This design was run with a modified .lib file in place of the original IHP SG13G2 PDK's. Gate delays, capacitances and power were changed (see the excerpt below), so these are not the results of the original IHP SG13G2. The PDK's .lef, .gds and wire RC files are unchanged.

`config.mk`:
```
export PLATFORM = ihp-sg13g2
export DESIGN_NAME = int_controller
export DESIGN_NICKNAME = d
export VERILOG_FILES = /design/src/rtl/int_controller.sv
export SDC_FILE = /design/constraint.sdc
export NUM_CORES = 1
export LEC_CHECK = 0
export BUFFER_PORTS_ARGS = -buffer_cell sg13g2_buf_2
export CAP_MARGIN = 20
export CORE_MARGIN = 20
export CORE_UTILIZATION = 44
export CTS_CLUSTER_SIZE = 7
export DETAILED_ROUTE_END_ITERATION = 10
export GPL_TIMING_DRIVEN = 0
export LIB_FILES = /design/modified/sg13g2_stdcell_typ_1p20V_25C.lib
export PLACE_DENSITY = 0.68
export SYNTH_ARGS = -nofsm -noshare
export SYNTH_HDL_FRONTEND = slang
export SYNTH_SLANG_ARGS = --single-unit
```
`constraint.sdc`:
```
create_clock -name clk -period 2.65 [get_ports clk]
set_input_delay 0.53 -clock clk [delete_from_list [all_inputs] [get_ports clk]]
set_output_delay 0.53 -clock clk [all_outputs]
set_load 0.05 [all_outputs]
```
`src/rtl/int_controller.sv`:
```
// Prioritised interrupt controller: rising-edge request latching, mask/pending register window,
// and vector drive during the CPU intack cycle. Define INTC_NESTING_EN to add the in-service register.
module int_controller #(
    parameter int          NUM_SRC    = 8,
    parameter logic [11:0] BASE_ADDR  = 12'hFF0,
    parameter int          VEC_OFFSET = 0,
    parameter int          SPUR_VEC   = 15
) (
    input  logic               clk,
    input  logic               rst,
    input  logic [NUM_SRC-1:0] src_req,
    input  logic [11:0]        address,
    input  logic [15:0]        data_out,
    input  logic               memwt,
    input  logic               intack,
    output logic               int_req,
    output logic [15:0]        rd_data,
    output logic               rd_sel
);

    localparam logic [3:0] VEC_OFF4 = 4'(VEC_OFFSET);
    localparam logic [3:0] SPUR4    = 4'(SPUR_VEC);

    logic [NUM_SRC-1:0] mask_q;
    logic [NUM_SRC-1:0] pend_q;
    logic [NUM_SRC-1:0] pend_d;
    logic [NUM_SRC-1:0] req_d;
    logic               armed_q;
    logic [NUM_SRC-1:0] set_edge;
    logic [NUM_SRC-1:0] gate;
    logic [NUM_SRC-1:0] eligible;
    logic [NUM_SRC-1:0] win_oh;
    logic [NUM_SRC-1:0] clr_ack;
    logic [NUM_SRC-1:0] clr_w1c;
    logic               any_elig;
    logic [3:0]         win_idx;
    logic [3:0]         vec;
    logic [12:0]        addr_diff;
    logic               hit;
    logic [1:0]         offset;
    logic               rd_hit;
    logic               wr_mask;
    logic               wr_pend;
    logic [15:0]        reg_rd;
    logic [NUM_SRC-1:0] wdata;
    logic               unused_wdata;

    assign wdata        = data_out[NUM_SRC-1:0];
    assign unused_wdata = ^data_out[15:NUM_SRC];

    // 13-bit difference so addresses below the base never alias into the window
    always_comb begin
        addr_diff = {1'b0, address} - {1'b0, BASE_ADDR};
        hit       = ~addr_diff[12] & (addr_diff[11:2] == 10'd0);
        offset    = addr_diff[1:0];
        rd_hit    = hit & ~memwt;
        wr_mask   = hit & memwt & (offset == 2'd0);
        wr_pend   = hit & memwt & (offset == 2'd1);
    end

    // A line already high when reset releases is not an edge; armed_q masks the first sample.
    assign set_edge = src_req & ~req_d & {NUM_SRC{armed_q}};

`ifdef INTC_NESTING_EN
    logic [NUM_SRC-1:0] isr_q;
    logic [NUM_SRC-1:0] isr_d;
    logic [NUM_SRC-1:0] isr_low;
    logic               wr_eoi;

    assign wr_eoi  = hit & memwt & (offset == 2'd3);
    assign isr_low = isr_q & (-isr_q);

    always_comb begin
        logic seen;
        seen = 1'b0;
        gate = '0;
        for (int i = 0; i < NUM_SRC; i++) begin
            seen    = seen | isr_q[i];
            gate[i] = ~seen;
        end
    end

    // EOI clear first, then the intack set, so both can land in one cycle
    always_comb begin
        isr_d = isr_q & ~(wr_eoi ? isr_low : '0);
        isr_d = isr_d | clr_ack;
    end

    always_ff @(posedge clk) begin
        if (rst) begin
            isr_q <= '0;
        end else begin
            isr_q <= isr_d;
        end
    end
`else
    assign gate = '1;
`endif

    assign eligible = pend_q & mask_q & gate;
    assign win_oh   = eligible & (-eligible);
    assign any_elig = |eligible;
    assign int_req  = any_elig;

    always_comb begin
        win_idx = 4'd0;
        for (int i = NUM_SRC - 1; i >= 0; i--) begin
            if (eligible[i]) begin
                win_idx = 4'(i);
            end
        end
        vec = any_elig ? (VEC_OFF4 + win_idx) : SPUR4;
    end

    // New edges are OR-ed in last so they win over both clear sources
    always_comb begin
        clr_ack = intack  ? win_oh : '0;
        clr_w1c = wr_pend ? wdata  : '0;
        pend_d  = (pend_q & ~(clr_ack | clr_w1c)) | set_edge;
    end

    always_comb begin
        reg_rd = 16'h0000;
        case (offset)
            2'd0:    reg_rd = 16'(mask_q);
            2'd1:    reg_rd = 16'(pend_q);
            2'd2:    reg_rd = {12'h000, vec};
`ifdef INTC_NESTING_EN
            default: reg_rd = 16'(isr_q);
`else
            default: reg_rd = 16'h0000;
`endif
        endcase
    end

    always_comb begin
        rd_sel  = intack | rd_hit;
        rd_data = 16'h0000;
        if (intack) begin
            rd_data = {12'h000, vec};
        end else if (rd_hit) begin
            rd_data = reg_rd;
        end
    end

    always_ff @(posedge clk) begin
        if (rst) begin
            mask_q  <= '0;
            pend_q  <= '0;
            req_d   <= '0;
            armed_q <= 1'b0;
        end else begin
            req_d   <= src_req;
            armed_q <= 1'b1;
            pend_q  <= pend_d;
            if (wr_mask) begin
                mask_q <= wdata;
            end
        end
    end

endmodule
```
`ihp-sg13g2_excerpts/config.mk`:
```
# Some lines of ihp-sg13g2/config.mk
# A value set with ?= is a default, which the design's own settings replace.
export DONT_USE_CELLS += \
sg13g2_lgcp_1 \
sg13g2_sighold \
sg13g2_slgcp_1 \
sg13g2_dfrbp_2
export MIN_ROUTING_LAYER    ?= Metal2
export MAX_ROUTING_LAYER    ?= Metal5
```
`ihp-sg13g2_excerpts/tech.lef`:
```
# Some lines of ihp-sg13g2/lef/sg13g2_tech.lef
LAYER Metal1
  TYPE ROUTING ;
  DIRECTION HORIZONTAL ;
  PITCH 0.42 ;
  WIDTH 0.16 ;
END Metal1
LAYER Metal2
  TYPE ROUTING ;
  DIRECTION VERTICAL ;
  PITCH 0.48 ;
  WIDTH 0.20 ;
END Metal2
LAYER Metal3
  TYPE ROUTING ;
  DIRECTION HORIZONTAL ;
  PITCH 0.42 ;
  WIDTH 0.20 ;
END Metal3
LAYER Metal4
  TYPE ROUTING ;
  DIRECTION VERTICAL ;
  PITCH 0.48 ;
  WIDTH 0.20 ;
END Metal4
LAYER Metal5
  TYPE ROUTING ;
  DIRECTION HORIZONTAL ;
  PITCH 0.42 ;
  WIDTH 0.20 ;
END Metal5
# Some lines of ihp-sg13g2/lef/sg13g2_stdcell.lef
SITE CoreSite
  CLASS CORE ;
  SIZE 0.48 BY 3.78 ;
END CoreSite
```
`ihp-sg13g2_excerpts/setRC.tcl`:
```
# Some lines of ihp-sg13g2/setRC.tcl
# Resistance in kohm and capacitance in pF, per um of wire. Final timing uses extracted values instead.
set_layer_rc -layer Metal2 -resistance 2.53519E-03 -capacitance 1.69121E-04
set_layer_rc -layer Metal3 -resistance 1.54329E-03 -capacitance 1.82832E-04
set_layer_rc -layer Metal4 -resistance 6.31424E-04 -capacitance 1.66454E-04
set_layer_rc -layer Metal5 -resistance 6.84051E-04 -capacitance 8.57431E-05
set_wire_rc -signal -resistance 2.07259E-03 -capacitance 1.73072E-04
set_wire_rc -clock -resistance 2.48603E-03 -capacitance 1.44812E-04
```
`ihp-sg13g2_excerpts/modified/cells.lib`:
```
/* Modified .lib (not the original IHP SG13G2 values) */
/* An excerpt, not the whole library; the values are the modified ones that the flow read. Cells:
   for some kinds of gate, the type with the most instances after synthesis (run 1). Some cells of
   the worst setup path after layout (run 1) are included. Some of that path's arcs have their delay
   table, with only the index points near the path's slews and loads. Of an arc's conditions, only
   those that set its delay on the path are kept. Further tables are examples, with their first few
   index points only. Other cells, attributes and tables are omitted. */
/* /design/modified/sg13g2_stdcell_typ_1p20V_25C.lib (modified) */
library (sg13g2_stdcell_typ_1p20V_25C) {
  delay_model : table_lookup;
  capacitive_load_unit (1,pf);
  leakage_power_unit : "1pW";
  time_unit : "1ns";
  voltage_unit : "1V";
  nom_voltage : 1.2;
  power_lut_template (POWER_7x7ds1) {
    variable_1 : input_transition_time;
    variable_2 : total_output_net_capacitance;
  }
  lu_table_template (TIMING_DELAY_7x7ds1) {
    variable_1 : input_net_transition;
    variable_2 : total_output_net_capacitance;
  }
  power_lut_template (passive_POWER_7x1ds1) {
    variable_1 : input_transition_time;
  }
  cell (sg13g2_a21oi_1) {
    area : 9.072;
    cell_leakage_power : 103.029;
    pin (Y) {
      direction : "output";
      function : "!((A1*A2)+B1)";
      max_capacitance : 0.3;
      timing () {
        related_pin : "A1";
        timing_sense : negative_unate;
        timing_type : combinational;
        cell_rise (TIMING_DELAY_7x7ds1) {
          index_1 ("0.0186, 0.0966");
          index_2 ("0.001, 0.0234, 0.039");
          values ( \
            "0.0652052, 0.248397, 0.373543", \
            "0.10098, 0.293515, 0.41925" \
          );
        }
      }
    }
    pin (A1) {
      direction : "input";
      capacitance : 0.0029235;
      rise_capacitance : 0.00289634;
      fall_capacitance : 0.00295066;
    }
    pin (A2) {
      direction : "input";
      capacitance : 0.00295801;
      rise_capacitance : 0.00300295;
      fall_capacitance : 0.00291307;
    }
    pin (B1) {
      direction : "input";
      capacitance : 0.00279194;
      rise_capacitance : 0.00286034;
      fall_capacitance : 0.00272356;
    }
  }
  cell (sg13g2_and2_1) {
    area : 9.072;
    cell_leakage_power : 67.4289;
    pin (X) {
      direction : "output";
      function : "(A*B)";
      max_capacitance : 0.3;
      timing () {
        related_pin : "A";
        timing_sense : positive_unate;
        timing_type : combinational;
        cell_rise (TIMING_DELAY_7x7ds1) {
          index_1 ("0.0186, 0.0966, 0.174");
          index_2 ("0.001, 0.0234");
          values ( \
            "0.100772, 0.205325", \
            "0.149701, 0.255732", \
            "0.181809, 0.289096" \
          );
        }
      }
    }
    pin (A) {
      direction : "input";
      capacitance : 0.00289852;
      rise_capacitance : 0.00290058;
      fall_capacitance : 0.00289644;
    }
    pin (B) {
      direction : "input";
      capacitance : 0.00289118;
      rise_capacitance : 0.00295203;
      fall_capacitance : 0.00283032;
    }
  }
  cell (sg13g2_buf_1) {
    area : 7.2576;
    cell_leakage_power : 54.0553;
    pin (X) {
      direction : "output";
      function : "A";
      max_capacitance : 0.3;
      timing () {
        related_pin : "A";
        timing_sense : positive_unate;
        timing_type : combinational;
        cell_fall (TIMING_DELAY_7x7ds1) {
          index_1 ("0.0186, 0.0966, 0.174");
          index_2 ("0.0234, 0.039, 0.0648");
          values ( \
            "0.103575, 0.137063, 0.192161", \
            "0.136451, 0.170002, 0.225144", \
            "0.156925, 0.190581, 0.24587" \
          );
        }
      }
    }
    pin (A) {
      direction : "input";
      capacitance : 0.00269343;
      rise_capacitance : 0.00272835;
      fall_capacitance : 0.00265852;
    }
  }
  cell (sg13g2_buf_2) {
    area : 9.072;
    pin (X) {
      direction : "output";
      function : "A";
      max_capacitance : 0.6;
      timing () {
        related_pin : "A";
        timing_sense : positive_unate;
        timing_type : combinational;
        cell_rise (TIMING_DELAY_7x7ds1) {
          index_1 ("0.0186, 0.0966, 0.174");
          index_2 ("0.001, 0.0468, 0.078, 0.1296");
          values ( \
            "0.0538256, 0.121154, 0.163168, 0.232241", \
            "0.0897681, 0.158134, 0.200102, 0.269127", \
            "0.113024, 0.182812, 0.224844, 0.293955" \
          );
        }
      }
    }
    pin (A) {
      direction : "input";
      capacitance : 0.00311692;
      rise_capacitance : 0.00316897;
      fall_capacitance : 0.00306487;
    }
  }
  cell (sg13g2_dfrbpq_1) {
    area : 48.9888;
    cell_leakage_power : 387.992;
    pin (Q) {
      direction : "output";
      function : "IQ";
      max_capacitance : 0.3;
      timing () {
        related_pin : "CLK";
        timing_sense : non_unate;
        timing_type : rising_edge;
        cell_rise (TIMING_DELAY_7x7ds1) {
          index_1 ("0.0186, 0.0966, 0.174");
          index_2 ("0.001, 0.0234");
          values ( \
            "0.223526, 0.316825", \
            "0.277253, 0.371374", \
            "0.313959, 0.407907" \
          );
        }
      }
    }
    pin (CLK) {
      direction : "input";
      capacitance : 0.00274198;
      rise_capacitance : 0.00293966;
      fall_capacitance : 0.00251136;
      internal_power () {
        rise_power (passive_POWER_7x1ds1) {
          index_1 ("0.0186, 0.0966");
          values ( \
            "0.0109363, 0.0105539" \
          );
        }
      }
    }
    pin (D) {
      direction : "input";
      capacitance : 0.00140542;
      rise_capacitance : 0.00139543;
      fall_capacitance : 0.00141542;
    }
    pin (RESET_B) {
      direction : "input";
      capacitance : 0.00503579;
      rise_capacitance : 0.00504562;
      fall_capacitance : 0.0050276;
    }
    ff (IQ,IQN) {
      clear : "RESET_B'";
      clocked_on : "CLK";
      next_state : "D";
    }
  }
  cell (sg13g2_inv_1) {
    area : 5.4432;
    cell_leakage_power : 32.1316;
    pin (Y) {
      direction : "output";
      function : "!(A)";
      max_capacitance : 0.3;
      timing () {
        related_pin : "A";
        timing_sense : negative_unate;
        timing_type : combinational;
        cell_rise (TIMING_DELAY_7x7ds1) {
          index_1 ("0.0186, 0.0966, 0.174");
          index_2 ("0.001, 0.0234");
          values ( \
            "0.0302301, 0.124798", \
            "0.0585551, 0.187247", \
            "0.0727052, 0.236714" \
          );
        }
      }
    }
    pin (A) {
      direction : "input";
      capacitance : 0.00298215;
      rise_capacitance : 0.00303597;
      fall_capacitance : 0.00292834;
    }
  }
  cell (sg13g2_mux2_1) {
    area : 18.144;
    cell_leakage_power : 192.144;
    pin (X) {
      direction : "output";
      function : "(!S*A0)+(S*A1)";
      max_capacitance : 0.3;
      timing () {
        related_pin : "A0";
        timing_sense : positive_unate;
        timing_type : combinational;
        cell_rise (TIMING_DELAY_7x7ds1) {
          index_1 ("0.0186, 0.0966, 0.174");
          index_2 ("0.001, 0.0234, 0.039");
          values ( \
            "0.0878716, 0.166418, 0.21579", \
            "0.127371, 0.206288, 0.255768", \
            "0.154251, 0.234161, 0.283799" \
          );
        }
      }
      internal_power () {
        related_pin : "S";
        rise_power (POWER_7x7ds1) {
          index_1 ("0.0186, 0.0966");
          index_2 ("0.001, 0.0234");
          values ( \
            "0.0114367, 0.0119163", \
            "0.0113216, 0.0117769" \
          );
        }
      }
    }
    pin (A0) {
      direction : "input";
      capacitance : 0.00328105;
      rise_capacitance : 0.00333115;
      fall_capacitance : 0.00323093;
    }
    pin (A1) {
      direction : "input";
      capacitance : 0.00340384;
      rise_capacitance : 0.00345374;
      fall_capacitance : 0.00335394;
    }
    pin (S) {
      direction : "input";
      capacitance : 0.00595937;
      rise_capacitance : 0.00601398;
      fall_capacitance : 0.00590476;
    }
  }
  cell (sg13g2_nand2_1) {
    area : 7.2576;
    cell_leakage_power : 70.6837;
    pin (Y) {
      direction : "output";
      function : "!(A*B)";
      max_capacitance : 0.3;
    }
    pin (A) {
      direction : "input";
      capacitance : 0.0031168;
      rise_capacitance : 0.00316185;
      fall_capacitance : 0.00307176;
    }
    pin (B) {
      direction : "input";
      capacitance : 0.00321637;
      rise_capacitance : 0.00334371;
      fall_capacitance : 0.00308902;
    }
  }
  cell (sg13g2_nand2b_1) {
    area : 9.072;
    pin (Y) {
      direction : "output";
      function : "!(!A_N*B)";
      max_capacitance : 0.3;
      timing () {
        related_pin : "A_N";
        timing_sense : positive_unate;
        timing_type : combinational;
        cell_fall (TIMING_DELAY_7x7ds1) {
          index_1 ("0.0966, 0.174");
          index_2 ("0.001, 0.0234");
          values ( \
            "0.110035, 0.222125", \
            "0.133214, 0.245649" \
          );
        }
      }
    }
    pin (A_N) {
      direction : "input";
      capacitance : 0.00242155;
      rise_capacitance : 0.00245387;
      fall_capacitance : 0.00238924;
    }
    pin (B) {
      direction : "input";
      capacitance : 0.0032674;
      rise_capacitance : 0.00339521;
      fall_capacitance : 0.0031396;
    }
  }
  cell (sg13g2_nand3b_1) {
    area : 12.7008;
    pin (Y) {
      direction : "output";
      function : "!(!A_N*B*C)";
      max_capacitance : 0.3;
      timing () {
        related_pin : "B";
        timing_sense : negative_unate;
        timing_type : combinational;
        cell_fall (TIMING_DELAY_7x7ds1) {
          index_1 ("0.174, 0.3294");
          index_2 ("0.001, 0.0234, 0.039");
          values ( \
            "0.113698, 0.298166, 0.408966", \
            "0.140693, 0.360435, 0.479633" \
          );
        }
      }
    }
    pin (A_N) {
      direction : "input";
      capacitance : 0.00240036;
      rise_capacitance : 0.00243272;
      fall_capacitance : 0.002368;
    }
    pin (B) {
      direction : "input";
      capacitance : 0.00321094;
      rise_capacitance : 0.00332509;
      fall_capacitance : 0.00309677;
    }
    pin (C) {
      direction : "input";
      capacitance : 0.00322903;
      rise_capacitance : 0.00336004;
      fall_capacitance : 0.00309801;
    }
  }
  cell (sg13g2_nor2b_1) {
    area : 9.072;
    cell_leakage_power : 72.9445;
    pin (Y) {
      direction : "output";
      function : "!(A+!B_N)";
      max_capacitance : 0.3;
      internal_power () {
        related_pin : "B_N";
        rise_power (POWER_7x7ds1) {
          index_1 ("0.0186, 0.0966, 0.174");
          index_2 ("0.001, 0.0234, 0.039");
          values ( \
            "0.00567559, 0.00589316, 0.00587763", \
            "0.00554599, 0.00582448, 0.00594634", \
            "0.00550261, 0.0057584, 0.00576728" \
          );
        }
      }
    }
    pin (A) {
      direction : "input";
      capacitance : 0.00333277;
      rise_capacitance : 0.00341701;
      fall_capacitance : 0.00324852;
    }
    pin (B_N) {
      direction : "input";
      capacitance : 0.00258316;
      rise_capacitance : 0.00261759;
      fall_capacitance : 0.00254874;
    }
  }
  cell (sg13g2_nor4_2) {
    area : 21.7728;
    pin (Y) {
      direction : "output";
      function : "!(A+B+C+D)";
      max_capacitance : 0.6;
      timing () {
        related_pin : "B";
        timing_sense : negative_unate;
        timing_type : combinational;
        cell_rise (TIMING_DELAY_7x7ds1) {
          index_1 ("0.0186, 0.0966, 0.174");
          index_2 ("0.001, 0.0468, 0.078");
          values ( \
            "0.137259, 0.49176, 0.729783", \
            "0.169986, 0.526201, 0.7647", \
            "0.191286, 0.553593, 0.792597" \
          );
        }
      }
    }
    pin (A) {
      direction : "input";
      capacitance : 0.00656512;
      rise_capacitance : 0.00648928;
      fall_capacitance : 0.00664096;
    }
    pin (B) {
      direction : "input";
      capacitance : 0.00651756;
      rise_capacitance : 0.00649778;
      fall_capacitance : 0.00653733;
    }
    pin (C) {
      direction : "input";
      capacitance : 0.00646615;
      rise_capacitance : 0.00649817;
      fall_capacitance : 0.00643413;
    }
    pin (D) {
      direction : "input";
      capacitance : 0.00630873;
      rise_capacitance : 0.0065193;
      fall_capacitance : 0.00609816;
    }
  }
  cell (sg13g2_o21ai_1) {
    area : 9.072;
    cell_leakage_power : 84.8488;
    pin (Y) {
      direction : "output";
      function : "!((A1+A2)*B1)";
      max_capacitance : 0.3;
      timing () {
        related_pin : "B1";
        timing_sense : negative_unate;
        timing_type : combinational;
        when : "(!A1 * A2)";
        cell_rise (TIMING_DELAY_7x7ds1) {
          index_1 ("0.0186, 0.0966");
          index_2 ("0.001, 0.0234");
          values ( \
            "0.0419381, 0.166181", \
            "0.0799872, 0.23561" \
          );
        }
      }
    }
    pin (A1) {
      direction : "input";
      capacitance : 0.00310183;
      rise_capacitance : 0.00318705;
      fall_capacitance : 0.00301661;
    }
    pin (A2) {
      direction : "input";
      capacitance : 0.00307335;
      rise_capacitance : 0.00324534;
      fall_capacitance : 0.00290137;
    }
    pin (B1) {
      direction : "input";
      capacitance : 0.00295286;
      rise_capacitance : 0.00303565;
      fall_capacitance : 0.00287007;
    }
  }
  cell (sg13g2_or2_1) {
    area : 9.072;
    cell_leakage_power : 94.2139;
    pin (X) {
      direction : "output";
      function : "(A+B)";
      max_capacitance : 0.3;
      timing () {
        related_pin : "A";
        timing_sense : positive_unate;
        timing_type : combinational;
        cell_rise (TIMING_DELAY_7x7ds1) {
          index_1 ("0.0186, 0.0966");
          index_2 ("0.001, 0.0234, 0.039");
          values ( \
            "0.074404, 0.16149, 0.218822", \
            "0.12346, 0.211237, 0.268638" \
          );
        }
      }
    }
    pin (A) {
      direction : "input";
      capacitance : 0.00288844;
      rise_capacitance : 0.00287738;
      fall_capacitance : 0.00289948;
    }
    pin (B) {
      direction : "input";
      capacitance : 0.00268763;
      rise_capacitance : 0.00274828;
      fall_capacitance : 0.00262697;
    }
  }
  cell (sg13g2_tiehi) {
    area : 7.2576;
    cell_leakage_power : 32.517;
    pin (L_HI) {
      direction : "output";
      function : "1";
    }
  }
}
```
# results with the modified .lib
The excerpt's cells in the synthesized netlist (run 1)
Cells by type
  dfrbpq_1: number 25, area of all instances 1224.7 µm²
  nor2b_1: number 19, area of all instances 172.4 µm²
  nand2_1: number 14, area of all instances 101.6 µm²
  a21oi_1: number 13, area of all instances 117.9 µm²
  and2_1: number 13, area of all instances 117.9 µm²
  buf_1: number 12, area of all instances 87.1 µm²
  mux2_1: number 9, area of all instances 163.3 µm²
  nand3b_1: number 9, area of all instances 114.3 µm²
  nand2b_1: number 7, area of all instances 63.5 µm²
  o21ai_1: number 7, area of all instances 63.5 µm²
  inv_1: number 6, area of all instances 32.7 µm²
  or2_1: number 3, area of all instances 27.2 µm²
  nor4_2: number 1, area of all instances 21.8 µm²
  tiehi: number 1, area of all instances 7.3 µm²
  other types (11): number 35, area of all instances 389.9 µm²
  total: number 174, area of all instances 2705.1 µm²

Cell delays on the worst setup path of the routed design (run 1)
Loads are pin plus wire capacitance. Wire resistance can move a delay away from a plain table lookup.
Start of the path
  path type: input port to output port
  arrival at the input port: 0.5300 ns
Arcs
  buf_2: pins A -> X, edges rise -> rise, input wire delay 0.0001 ns, input transition 0.0002 ns, output load 0.0047 pF, cell delay 0.0507 ns
  nand4_1: pins D -> Y, edges rise -> fall, input wire delay 0.0000 ns, input transition 0.0200 ns, output load 0.0084 pF, cell delay 0.1648 ns
  nor4_2: pins B -> Y, edges fall -> rise, input wire delay 0.0001 ns, input transition 0.1430 ns, output load 0.0227 pF, cell delay 0.3533 ns
  nand3b_1: pins B -> Y, edges rise -> fall, input wire delay 0.0004 ns, input transition 0.3144 ns, output load 0.0029 pF, cell delay 0.1565 ns
  buf_1: pins A -> X, edges fall -> fall, input wire delay 0.0000 ns, input transition 0.1029 ns, output load 0.0379 pF, cell delay 0.1690 ns
  nand2b_1: pins A_N -> Y, edges fall -> fall, input wire delay 0.0004 ns, input transition 0.1179 ns, output load 0.0050 pF, cell delay 0.1363 ns
  o21ai_1: pins B1 -> Y, edges fall -> rise, input wire delay 0.0000 ns, input transition 0.0614 ns, output load 0.0042 pF, cell delay 0.0829 ns
  buf_2: pins A -> X, edges rise -> rise, input wire delay 0.0000 ns, input transition 0.1460 ns, output load 0.0550 pF, cell delay 0.1841 ns
End of the path
  arrival: 1.8302 ns
  required time: 2.1200 ns
  setup slack: 0.2898 ns

# results with the modified .lib
==> out/summary.md, run 1 <==
Final hold analysis gives a worst-case slack of 444.1 ps. The number of hold violations in the final report is 0, and the total length of routed wires is 5585 µm. For the number of standard-cell rows in the floorplan, the log shows 20.

The detailed placer's ending HPWL came out at 4587 µm. Summing the areas of all compound-gate instances in the mapped netlist gives 12.67% of the synthesized area. The final period demand of the worst path was 2360 ps. The flow inserted 0 tap cells. The number of optimization iterations in the first detailed-route pass is 4, and the worst setup slack for register-to-register paths is 1060 ps. For this run, the register share of the synthesized area comes to 45.27%.

The final layout contains 296 nets. Number of max-fanout violations in the final report: 0. In this run the worst setup path begins at address[7].

The tools report the number of max-cap violations as 0. The post-synthesis cell type with the largest combined area is dfrbpq_1. The worst setup path is launched from an input pin. The gate count after technology mapping was 174. The I/O pin count was 58; the initial antenna violation count was 0. Once the clock tree was built, the resizer swapped 0 gates to a different size. After clock tree synthesis, the clock-pin slew on the worst setup and hold paths is 50 ps. The routed layout has 1329 vias. Across every metal layer, demand over resource in global routing totals 5.486%. The logs give 1359 for the number of global-route vias before repair and 0 for the count of pins over their slew limit. Hold repair after CTS inserted 0 buffers. The tools report the die outline area as 14020 µm². By area, the combinational part of the netlist is dominated by simple AND/OR/NAND/NOR gates.

Yosys attributes the largest share of cell area to dfrbpq_1 (45%), nor2b_1 (6.4%), mux2_1 (6.0%). The maximum clock skew at final layout is 4.137 ps, and the area fraction of the dominant cell type after synthesis is 45.27%. The worst hold path class is register to register.

For the starting density of the core, the log shows 45.74%. Dividing the synthesized area by the synthesized cell count gives 15.55 µm². Data arrives at the worst endpoint at 1830 ps. The total area inside the core boundary comes to 5915 µm².

The worst vdd rail ir drop was 0.002615 V; the register bit total from synthesis was 25. Summing the areas of all and, or, nand and nor instances in the mapped netlist gives 29.11% of the synthesized area. Counting along the longest clock path gives a buffer depth of 2.

The final antenna-violating net count came out at 0. Following the worst setup path forward leads to its endpoint at rd_data[0]. Setup violations remaining at the end of the flow were counted as 0. The most used flip-flop cell after synthesis is dfrbpq_1.

The post-synthesis instance area was 2705 µm². Measured in cells, the most critical reg-to-reg path has a length of 5. Setup repair after global routing left no endpoint under its margin.

The worst setup path is captured at a primary output. After global routing the overflow that remains totals 0. Derived from the worst setup path, the maximum achievable clock frequency is 423.7 MHz. The endpoint required time on the critical path is 2120 ps. The most common cell in the synthesized netlist is dfrbpq_1.

The floorplan step set the die height to 118.4 µm. The setup path with the least slack is of type input pin to primary output. The run gives 25 as the distinct cell type count of the synthesized netlist. The cell sitting at the root of the clock tree is a buf_4. The instance area after placement is 3322 µm².

The count of clock tree sinks was 25. For the number of remaining DRC errors, the log shows 0. With fillers left out, the area of the finished cells amounts to 3411 µm². Of the cells placed in the final design, the portion with a size suffix greater than 1 is 19.07%. Input and output buffers added on the ports amount to 40.

Origin of the critical flop-to-flop path: pend_q[1]$_SDFF_PP0_. The number of clock buffers added by TritonCTS is 5. The logs give 0.5477 for the final weighted congestion of routability-driven global placement and 34 for the number of violations reported at the end of detailed-routing iteration 0. The average via count per standard cell is 5.171.

For the final routed database, the setup TNS stands at 0 ps. TritonCTS built the clock tree. The area growth from synthesis to layout is 26.09%. The warning count from the yosys run is 1.

Entering global routing, the biggest net connects 9 pins. The first global-routing pass estimated 8460 µm of wire. The actual slew at the worst max-slew pin came out at 375.4 ps. The tools report the endpoint of the worst-slack reg-to-reg timing path as pend_q[5]$_SDFF_PP0_. The later pin in the worst-skew pair is clocked with a latency of 190 ps.

Headroom to the max-slew limit came out at 85.03%. The wire length per cell after detailed routing is 21.73 µm. Sorting the synthesized cells by how often they occur yields dfrbpq_1 (25), nor2b_1 (19), nand2_1 (14), a21oi_1 (13), and2_1 (13). From left edge to right edge, the die measures 118.4 µm.

Post-CTS repair timing setup buffer count: 0. In the finished design, the share of the clock period the worst path needs comes to 89.06%. In this run the power density over the cells is 234.4 nW/µm². The analysis attributes to cell leakage a power of 99.86 nW. Cells fill 57.67% of the core in the end. The tools report the antenna diode count as 0. Summing the areas of all xor and xnor instances in the mapped netlist gives 0% of the synthesized area. The H-tree was split into 2 levels. The run finished with clean final reports.

The post-synthesis mux area share was 6.037%. The peak fanout along the critical path came out at 7.
-- how the worst min path moves through the flow --
stage,from,cells after the start,slack [ps],to
detailed placement,req_d[7]$_SDFF_PP0_,2,430,pend_q[7]$_SDFF_PP0_
CTS,req_d[7]$_SDFF_PP0_,2,450,pend_q[7]$_SDFF_PP0_
global route,req_d[7]$_SDFF_PP0_,2,490,pend_q[7]$_SDFF_PP0_
floorplan,req_d[7]$_SDFF_PP0_,2,410,pend_q[7]$_SDFF_PP0_
global placement,req_d[7]$_SDFF_PP0_,2,410,pend_q[7]$_SDFF_PP0_
finish,req_d[7]$_SDFF_PP0_,2,440,pend_q[7]$_SDFF_PP0_
-- registers in the layout (all words and copies together), names as in the netlist --
register,flops
armed_q,1
req_d,8
pend_q,8
mask_q,8
-- critical path, cell delays in order --
cell	delay, ps
buf_2	50
nand4_1	160
nor4_2	350
nand3b_1	160
buf_1	170
nand2b_1	140
o21ai_1	80
buf_2	180
-- through the flow --
step	power, mW	instances	setup WS (ps)
2_1_floorplan	0.5847	205	40.89
3_3_place_gp	0.6175	245	240.7
3_5_place_dp	0.6203	249	301.4
4_1_cts	0.8019	257	271.9
5_1_grt	0.8212	257	183.5
6_report	0.7997	257	289.9
-- placed cells by master (no fill, tap or decap), drive strengths merged, types with 9 or more instances in the layout --
master / Yosys / final
nor2b: 19 / 19
a21oi: 13 / 13
inv: 6 / 9
tiehi: 1 / 25
buf: 15 / 64
nand2: 14 / 14
and2: 13 / 13
dfrbpq: 25 / 25
mux2: 9 / 9
nand3b: 9 / 9
-- layout make-up --
type                            count  area [µm²]
Timing Repair Buffer               44       391.9
Buffer                             15       139.7
Clock buffer                        5       72.58
Multi-Input combinational cell    126        1294
Inverter                            6       32.66
Fill cell                         341        2504
Tie cell                           33       239.5
Sequential cell                    25        1225
Clock inverter                      3       16.33
-- power by group --
part / internal, mW / switching [mW] / total (mW)
Sequential: 0.519 / 0.00719 / 0.526
Combinational: 0.0414 / 0.0472 / 0.0886
Clock: 0.0982 / 0.0865 / 0.185
Total: 0.659 / 0.141 / 0.800
-- routing by layer --
metal	global-route usage (%)	wire length, µm	up-vias
Metal5	0	0	-
Metal4	0	35	0
Metal3	9.112	2730	8
Metal2	13.36	2819	578
Metal1	-	-	743
-- logic make-up (layout without fill, tap and decap cells) --
kind of cell | after synthesis | after routing
multiplexers | 9 | 9
flip-flops | 25 | 25
AND/OR/NAND/NOR | 84 | 84
buffers and inverters | 21 | 73
AO/OA/AOI/OAI | 33 | 33
other | 2 | 33
Note: power is estimated with default switching activity, not from simulation.
==> run 2: changes to the inputs <==
- ABC_AREA: not set -> 1
# results with the modified .lib
==> run 2 against run 1 <==
Effect of this change:
- power decreased by 0.32%
- setup slack lost 67 ps
- wire length is 4.5% higher
- first-iteration DRC count is 100% higher
- flip-flop and latch count unchanged
- via count rose by 9.1%
- global-route usage increased by 0.33 points
- critical endpoint is now rd_data[3]
==> out/summary.md, run 2 <==
Setup repair after global routing left no endpoint under its margin. The tools report the worst vdd rail ir drop as 0.001762 V (-33%). The proportion of layout cells with a drive suffix above 1 was 24.75% (+5.7 points); the sequential share of the synthesized area was 43.21% (-2.1 points).

The logs give 2 (unchanged) for the H-tree depth and 0 (unchanged) for the count of pins over their slew limit. The maximum number of pins on one net before global-route repair was 9 (unchanged). The register bit total from synthesis works out to 25 (unchanged).

The overflow left after global routing was 0 (unchanged). The post-route fraction of the period consumed by the critical path came out at 91.57% (+2.5 points). TritonCTS built the clock tree. The run gives 0 (unchanged) as the total setup violations reported at the end of the flow.

For the number of optimization iterations in the first detailed-route pass, the log shows 4 (unchanged). The floorplan core area came out at 6024 µm² (+1.8%). The signal on the critical path passes through buf_2 > inv_4 > nand2_2 > nor2_2 > nand3_1 > nor3_1 > inv_1 > o21ai_1 > buf_2. The largest stage delay on the critical path works out to 300 ps (-50 ps). For the data arrival time of the worst path, the log shows 1900 ps (+70 ps).

The area growth from synthesis to layout is 25.74%. For the detailed placer's ending HPWL, the log shows 4774 µm (+4.1%). Area fraction of the dominant cell type after synthesis: 43.21% (-2.1 points). Leaving out fill and tap cells, the most frequent cells in the layout are nand2_1 (50), buf_2 (41), dfrbpq_1 (25), tiehi (25), inv_1 (22). The standby leakage power was 99.33 nW (-0.54%); the clock input transition at the sequential cells of the worst setup and hold paths was 40 ps (about the same).

By startpoint and endpoint, the worst setup path is classified as input pin to primary output. The final antenna-violating net count was 0 (unchanged). The run gives 1 (unchanged) as the warning count from the yosys run. The actual slew at the worst max-slew pin is 280.0 ps (-95.42 ps), and the post-CTS repair timing setup buffer count is 0 (unchanged). In the post-synthesis netlist, the biggest area contributors are dfrbpq_1 (43%), nand2_1 (13%), nand2_2 (5.0%).

The wire length per cell after detailed routing came out at 19.79 µm (-9.0%). The number of global-route vias before repair was 1502 (+11%); the width of the die was 120.3 µm (+1.6%). The logs give 47.05% (+1.3 points) for the starting density of the core and 0 (unchanged) for the number of hold violations in the final report. The number of max-cap violations came out at 0 (unchanged). The total of buffers placed on input and output ports was 41 (+2.5%); the total of cells resized after clock tree synthesis was 0 (unchanged). The wire length the detailed router placed on Metal2 was 2860 µm (+1.5%); the vertical die dimension was 120.3 µm (+1.6%). The kind of capture point of the worst setup path was a primary output.

The buffer and inverter count on the worst path was 4 (+1); the post-placement setup slack was 210.1 ps (-91.39 ps). The run gives 9180 µm (+8.5%) as the first-pass GRT wire length. The tools report the least setup slack across all paths after layout as 223.3 ps (-66.51 ps). Count of filler cells inserted in the layout: 352 (+3.2%).

The logs give 2 (unchanged) for the maximum clock path buffer count and 88.83% (+3.8 points) for the headroom to the max-slew limit. By count the netlist is led by nand2_1 (50), dfrbpq_1 (25), inv_1 (19), a21oi_1 (15). Commonest non-fill, non-tap cell in the layout: nand2_1. The run gives 22 (-12%) as the distinct cell type count of the synthesized netlist. The number of standard-cell rows in the floorplan is 20 (unchanged), and the Metal4 wire length is 121 µm (+250%). The die outline area is 14460 µm² (+3.1%).

The tools report the achievable frequency as 412.1 MHz (-2.7%). The tools report the master cell of the clock root buffer as buf_4. The run gives 209 (+20%) as the gate count after technology mapping.

The run gives 0 (unchanged) as the number of max-fanout violations in the final report. The logs give 0.4776 (-13%) for the final weighted congestion of routability-driven global placement and 5.818% (+0.33 points) for the total routing usage reported by global routing. The endpoint required time on the critical path came out at 2120 ps (about the same). The synthesized design spends more area on one cell type than any other, namely dfrbpq_1. Worst hold path class: register to register. Counting stages on the worst path, the most repeated cell is buf_2. The clock buffer count from CTS came out at 5 (unchanged). The logs give 0 (unchanged) for the antenna diode count and 3475 µm² (+4.6%) for the instance area after placement. The I/O pin count is 58 (unchanged). The areal power density over the cells works out to 223.7 nW/µm² (-4.6%). The run gives 2834 µm² (+4.8%) as the post-synthesis instance area. The top flip-flop cell by instance count after synthesis was dfrbpq_1.

The run gives 0 (unchanged) as the total of hold buffers inserted after clock tree synthesis. Peak fanout along the critical path: 6 (-1). The run finished with clean final reports. For the total number of vias, the log shows 1450 (+9.1%). The run gives 4.386 ps (+0.2493 ps) as the maximum clock skew at final layout. The family with the most delay on the worst path is buffers and inverters. The count of clock tree sinks was 25 (unchanged). For this design, the slowest cell found on the critical path is inv_1. The synthesized area divided by synthesized cell count is 13.56 µm² (-13%), and the total length of routed wires is 5837 µm (+4.5%). The run gives 0 (unchanged) as the inserted tap cell count. Net total in the final layout: 334 (+13%). The number of violations reported at the end of detailed-routing iteration 0 is 68 (+100%). Yosys instantiated no cell more often than nand2_1. The clock latency at the later pin of the worst-skew pair was 190 ps (about the same). The Metal3 wire length came out at 2856 µm (+4.6%). The area of all placed cells without fillers came out at 3563 µm² (+4.5%). The type of element launching the critical path was an input pin. Average via count per standard cell: 4.915 (-4.9%). The setup TNS was 0 ps (unchanged); the final period demand of the worst path was 2427 ps (+66.51 ps). The largest registers in the layout are mask_q: 8 flops, pend_q: 8 flops, req_d: 8 flops.

For the initial antenna violation count, the log shows 0 (unchanged). The number of remaining DRC errors came out at 0 (unchanged).
-- run 2: kinds of logic (layout without fill, tap and decap cells) --
group                  after synthesis  after routing  synth area share (%)
and+or+nand+nor                    117            117                 36.43
AOI/OAI and AO/OA                   33             33                 12.36
buffers and inverters               32             87                 7.490
DFF                                 25             25                 43.21
other                                2             33                0.5122
-- run 2: area by class of cell --
type | instances | area, µm² | area share [%]
tie cells | 33 | 239.5 | 6.721
clock inverters | 3 | 16.33 | 0.4582
plain buffers | 11 | 79.83 | 2.240
inverters | 21 | 132.5 | 3.717
multi-input cells | 150 | 1383 | 38.80
clock buffers | 5 | 72.58 | 2.037
flip-flops and latches | 25 | 1225 | 34.37
repair buffers | 47 | 415.5 | 11.66
-- run 2: worst paths after layout --
check	startpoint	to	slack, ps	cells past startpoint
max	address[3]	rd_data[3]	220	9
min	req_d[5]$_SDFF_PP0_	pend_q[5]$_SDFF_PP0_	460	2
max reg2reg	mask_q[0]$_SDFFE_PP0P_	pend_q[6]$_SDFF_PP0_	1190	8
min reg2reg	req_d[5]$_SDFF_PP0_	pend_q[5]$_SDFF_PP0_	460	2
-- run 2: worst register-to-register path, delay by kind of cell, from the launching register on --
| family | cells | stage delay, ps |
|---|---|---|
| simple gates | 6 | 850 |
| flops | 1 | 300 |
| compound gates | 1 | 80 |
| buf+inv | 1 | 60 |
-- run 2: layer usage --
layer | up-vias | track usage, % | part of all wire, %
Metal5 | - | 0 | 0
Metal4 | 0 | 0 | 2.1
Metal3 | 18 | 10.05 | 49
Metal2 | 614 | 13.65 | 49
Metal1 | 818 | - | -
-- run 2: per-stage QoR --
| stage | power, mW | util (%) | hold slack, ps | instances |
|---|---|---|---|---|
| 6_report | 0.7971 | 59.16 | 462.2 | 295 |
| 5_1_grt | 0.8273 | 59.16 | 490.0 | 295 |
| 4_1_cts | 0.8027 | 59.16 | 459.4 | 295 |
| 3_5_place_dp | 0.6205 | 57.68 | 438.5 | 287 |
| 3_3_place_gp | 0.6178 | 56.96 | 438.6 | 281 |
| 2_1_floorplan | 0.5819 | - | 416.4 | 240 |
-- run 2: report_power, final --
group	internal (mW)	switching, mW
Clock	0.0981	0.0839
Sequential	0.518	0.00487
Combinational	0.0400	0.0516
Total	0.657	0.140
==> run 3: changes to the inputs <==
--- a/config.mk
+++ b/config.mk
@@ -10,10 +10,11 @@
 export CAP_MARGIN = 20
 export CORE_MARGIN = 20
-export CORE_UTILIZATION = 44
+export CORE_UTILIZATION = 45
 export CTS_CLUSTER_SIZE = 7
 export DETAILED_ROUTE_END_ITERATION = 10
 export GPL_TIMING_DRIVEN = 0
 export LIB_FILES = /design/modified/sg13g2_stdcell_typ_1p20V_25C.lib
-export PLACE_DENSITY = 0.68
+export PLACE_DENSITY = 0.69
+export SLEW_MARGIN = 25
 export SYNTH_ARGS = -nofsm -noshare
 export SYNTH_HDL_FRONTEND = slang
==> constraint.sdc (replaced) <==
create_clock -name clk -period 2.65 [get_ports clk]
set_input_delay 0 -clock clk [delete_from_list [all_inputs] [get_ports clk]]
set_output_delay 0 -clock clk [all_outputs]
set_load 0.05 [all_outputs]
# results with the modified .lib
==> run 3 against run 2 <==
Effect of this change:
- clock power is 3% higher
- die area is 1.5% lower
- design area rose by 3.2%
- non-clock buffer count grew 7
- via count grew 6.6%
- critical endpoint is now rd_data[0]
- largest power group unchanged
==> out/summary.md, run 3 (same netlist as run 2, synthesis figures left out) <==
The logs give 0 (unchanged) for the post-CTS repair timing setup buffer count and 3313 µm (+16%) for the wire length the detailed router placed on Metal2. The worst-path cell with the longest stage delay was nor2_1. The width of the die is 119.4 µm (-0.74%).

Leaving out fill and tap cells, the most frequent cells in the layout are nand2_1 (50), buf_2 (41), dfrbpq_1 (25), tiehi (25), inv_1 (22). The logs give 16.28 ps (-445.9 ps) for the worst hold slack and 2 (unchanged) for the maximum clock path buffer count. The tools report the headroom to the max-slew limit as 85.71% (-3.1 points). The net total in the final layout was 341 (+2.1%); the detailed placer's ending HPWL was 5099 µm (+6.8%). For hold timing, the worst endpoint is mask_q[4]$_SDFFE_PP0P_.

The floorplan core area came out at 5988 µm² (-0.60%). The total of buffers placed on input and output ports is 41 (unchanged). In this run the most critical hold path is launched from data_out[4]. Setup repair after global routing left no endpoint under its margin. The die outline area came out at 14250 µm² (-1.5%). The logs give 287 (unchanged) for the total instance count after detailed placement and 0.8126 mW (+1.9%) for the final total power. Peak fanout along the critical path: 5 (-1).

The flow ran to the end, and the final reports show no timing, DRC or antenna violations. Leaving out fill and tap cells, the most frequent cell in the layout is nand2_1. The maximum number of pins on one net before global-route repair is 9 (unchanged), and the count of clock tree sinks is 25 (unchanged). Areal power density over the cells: 220.9 nW/µm² (-1.2%).

The average via count per standard cell works out to 5.119 (+4.1%). The number of optimization iterations in the first detailed-route pass was 4 (unchanged); the number of global-route vias before repair was 1629 (+8.5%). The initial antenna violation count was 0 (unchanged).

The tree is rooted in a buf_4. The logs give 1870 ps (-30 ps) for the data arrival time of the worst path and 200 ps (about the same) for the clock latency at the later pin of the worst-skew pair. Vertical die dimension: 119.4 µm (-0.74%). Number of max-cap violations: 0 (unchanged). From synthesis to final layout, the design area changed by 29.77%.

The total length of routed wires came out at 6473 µm (+11%). In this run the critical register-to-register path is captured at pend_q[7]$_SDFF_PP0_. Area of all placed cells without fillers: 3678 µm² (+3.2%).

The run gives 0 (unchanged) as the total setup violations reported at the end of the flow. The tools report the type of element launching the critical path as a register. For the total routing usage reported by global routing, the log shows 6.532% (+0.71 points). The number of standard-cell rows in the floorplan is 20 (unchanged), and the worst vdd rail ir drop is 0.002544 V (+44%). The Metal4 wire length came out at 252 µm (+110%). In this run the critical register-to-register path is launched from mask_q[0]$_SDFFE_PP0P_. The number of violations reported at the end of detailed-routing iteration 0 was 42 (-38%); the total number of vias was 1546 (+6.6%).

The proportion of layout cells with a drive suffix above 1 is 24.17% (-0.57 points). The tools report the H-tree depth as 2 (unchanged). TritonCTS built the clock tree. The logs give 61.42% (+2.3 points) for the share of the core filled with cells and 5 (unchanged) for the clock buffer count from CTS. The worst setup slack for register-to-register paths was 1060 ps (-130 ps); the final period demand of the worst path was 1874 ps (-552.9 ps). The number of remaining DRC errors was 0 (unchanged). The logs give 0.1485 mW (+5.7%) for the net switching power and 6 (+6) for the total of hold buffers inserted after clock tree synthesis. The number of cells on the worst reg-to-reg path was 8 (unchanged).

The largest registers in the layout are mask_q: 8 flops, pend_q: 8 flops, req_d: 8 flops. For the endpoint required time on the critical path, the log shows 2650 ps (+530 ps). For the relative contribution of sequential cells to total power, the log shows 64.4% (-1.3 points). The portion of total power attributed to combinational logic is 12.5% (+1.0 points), and the post-route fraction of the period consumed by the critical path is 70.71% (-21 points). The tools report the starting density of the core as 47.33% (+0.29 points). In this run the worst hold path is classified as input pin to register. Antenna diode count: 0 (unchanged). Walking the worst path, the cells encountered are nand2_1 > nand2_1 > nor2_1 > nand4_1 > nand2_1 > nand2b_1 > nand2_1 > nand2_1 > buf_2.

The instance area after placement is 3475 µm² (unchanged), and the number of max-fanout violations in the final report is 0 (unchanged). The count of filler cells inserted in the layout is 347 (-1.4%), and the count of pins over their slew limit is 0 (unchanged). The I/O pin count is 58 (unchanged), and the final weighted congestion of routability-driven global placement is 0.5075 (+6.3%). The inserted tap cell count is 0 (unchanged). The total of cells resized after clock tree synthesis is 0 (unchanged). The final antenna-violating net count is 0 (unchanged), and the largest stage delay on the critical path is 360 ps (+60 ps). Actual slew at the worst max-slew pin: 358.4 ps (+78.44 ps).

The Metal3 wire length came out at 2907 µm (+1.8%). The standby leakage power was 94.49 nW (-4.9%). The run gives 23.1% (+0.3 points) as the proportion of power drawn by the clock network. The tools report the achievable frequency as 533.7 MHz (+30%). Classification of the worst setup path: register to primary output. For the maximum clock skew at final layout, the log shows 7.852 ps (+3.466 ps).

The cell depth of the worst hold path is 3 (+1), and the number of hold violations in the final report is 0 (unchanged). The tools report the internal power contribution as 0.6640 mW (+1.1%). The run gives 302 (+2.4%) as the final cell count without fillers.

The clock input transition at the sequential cells of the worst setup and hold paths was 50 ps (about the same). STA classifies the critical path endpoint as a primary output. The run gives 10060 µm (+9.6%) as the first-pass GRT wire length. The overflow left after global routing is 0 (unchanged), and the wire length per cell after detailed routing is 21.43 µm (+8.3%). The run gives 776.3 ps (+552.9 ps) as the least setup slack across all paths after layout. For the post-placement setup slack, the log shows 1081 ps (+870.9 ps). The most common cell type on the critical path is nand2_1. The net switching fraction of the power is 18.27% (+0.66 points), and the setup TNS is 0 ps (unchanged).
==> run 3: cell count changes in the layout (fill, tap and decap cells not counted), sizes merged <==
| cell | before | now |
|---|---|---|
| dlygate4sd3 | 0 | 7 |
==> run 3: critical path, delay by kind of cell (launching register included) <==
kind | cells | cell delay [ps]
buf+inv | 1 | 150
flops | 1 | 300
simple gates | 8 | 1240
==> run 3: power by group through the flow <==
stage	registers [mW]	logic [mW]	clock network, mW
floorplan	0.529	0.0534	0
global route	0.524	0.110	0.207
finish	0.523	0.102	0.187
global placement	0.530	0.0882	0
CTS	0.523	0.0989	0.192
detailed placement	0.530	0.0916	0
==> run 3: routing by layer <==
| metal | global-route usage, % | share of wire (%) |
|---|---|---|
| Metal2 | 17.02 | 51 |
| Metal3 | 10.01 | 45 |
| Metal4 | 0 | 3.9 |
| Metal5 | 0 | 0 |
==> run 3: final cells by class <==
type / instances / area, µm² / share of cell area, %
multi-input combinational: 150 / 1383 / 37.59
tie: 33 / 239.5 / 6.512
inverter: 21 / 132.5 / 3.601
timing repair buffer: 54 / 529.8 / 14.41
clock inverter: 3 / 16.33 / 0.4440
sequential: 25 / 1225 / 33.30
buffer: 11 / 79.83 / 2.171
clock buffer: 5 / 72.58 / 1.973
==> run 3: worst max-delay path by stage <==
stage | startpoint | end | cells past startpoint
finish | mask_q[0]$_SDFFE_PP0P_ | rd_data[0] | 9
global route | mask_q[0]$_SDFFE_PP0P_ | rd_data[0] | 9
CTS | mask_q[0]$_SDFFE_PP0P_ | rd_data[0] | 9
detailed placement | address[3] | mask_q[5]$_SDFFE_PP0P_ | 12
global placement | address[3] | mask_q[6]$_SDFFE_PP0P_ | 10
floorplan | mask_q[0]$_SDFFE_PP0P_ | rd_data[3] | 6
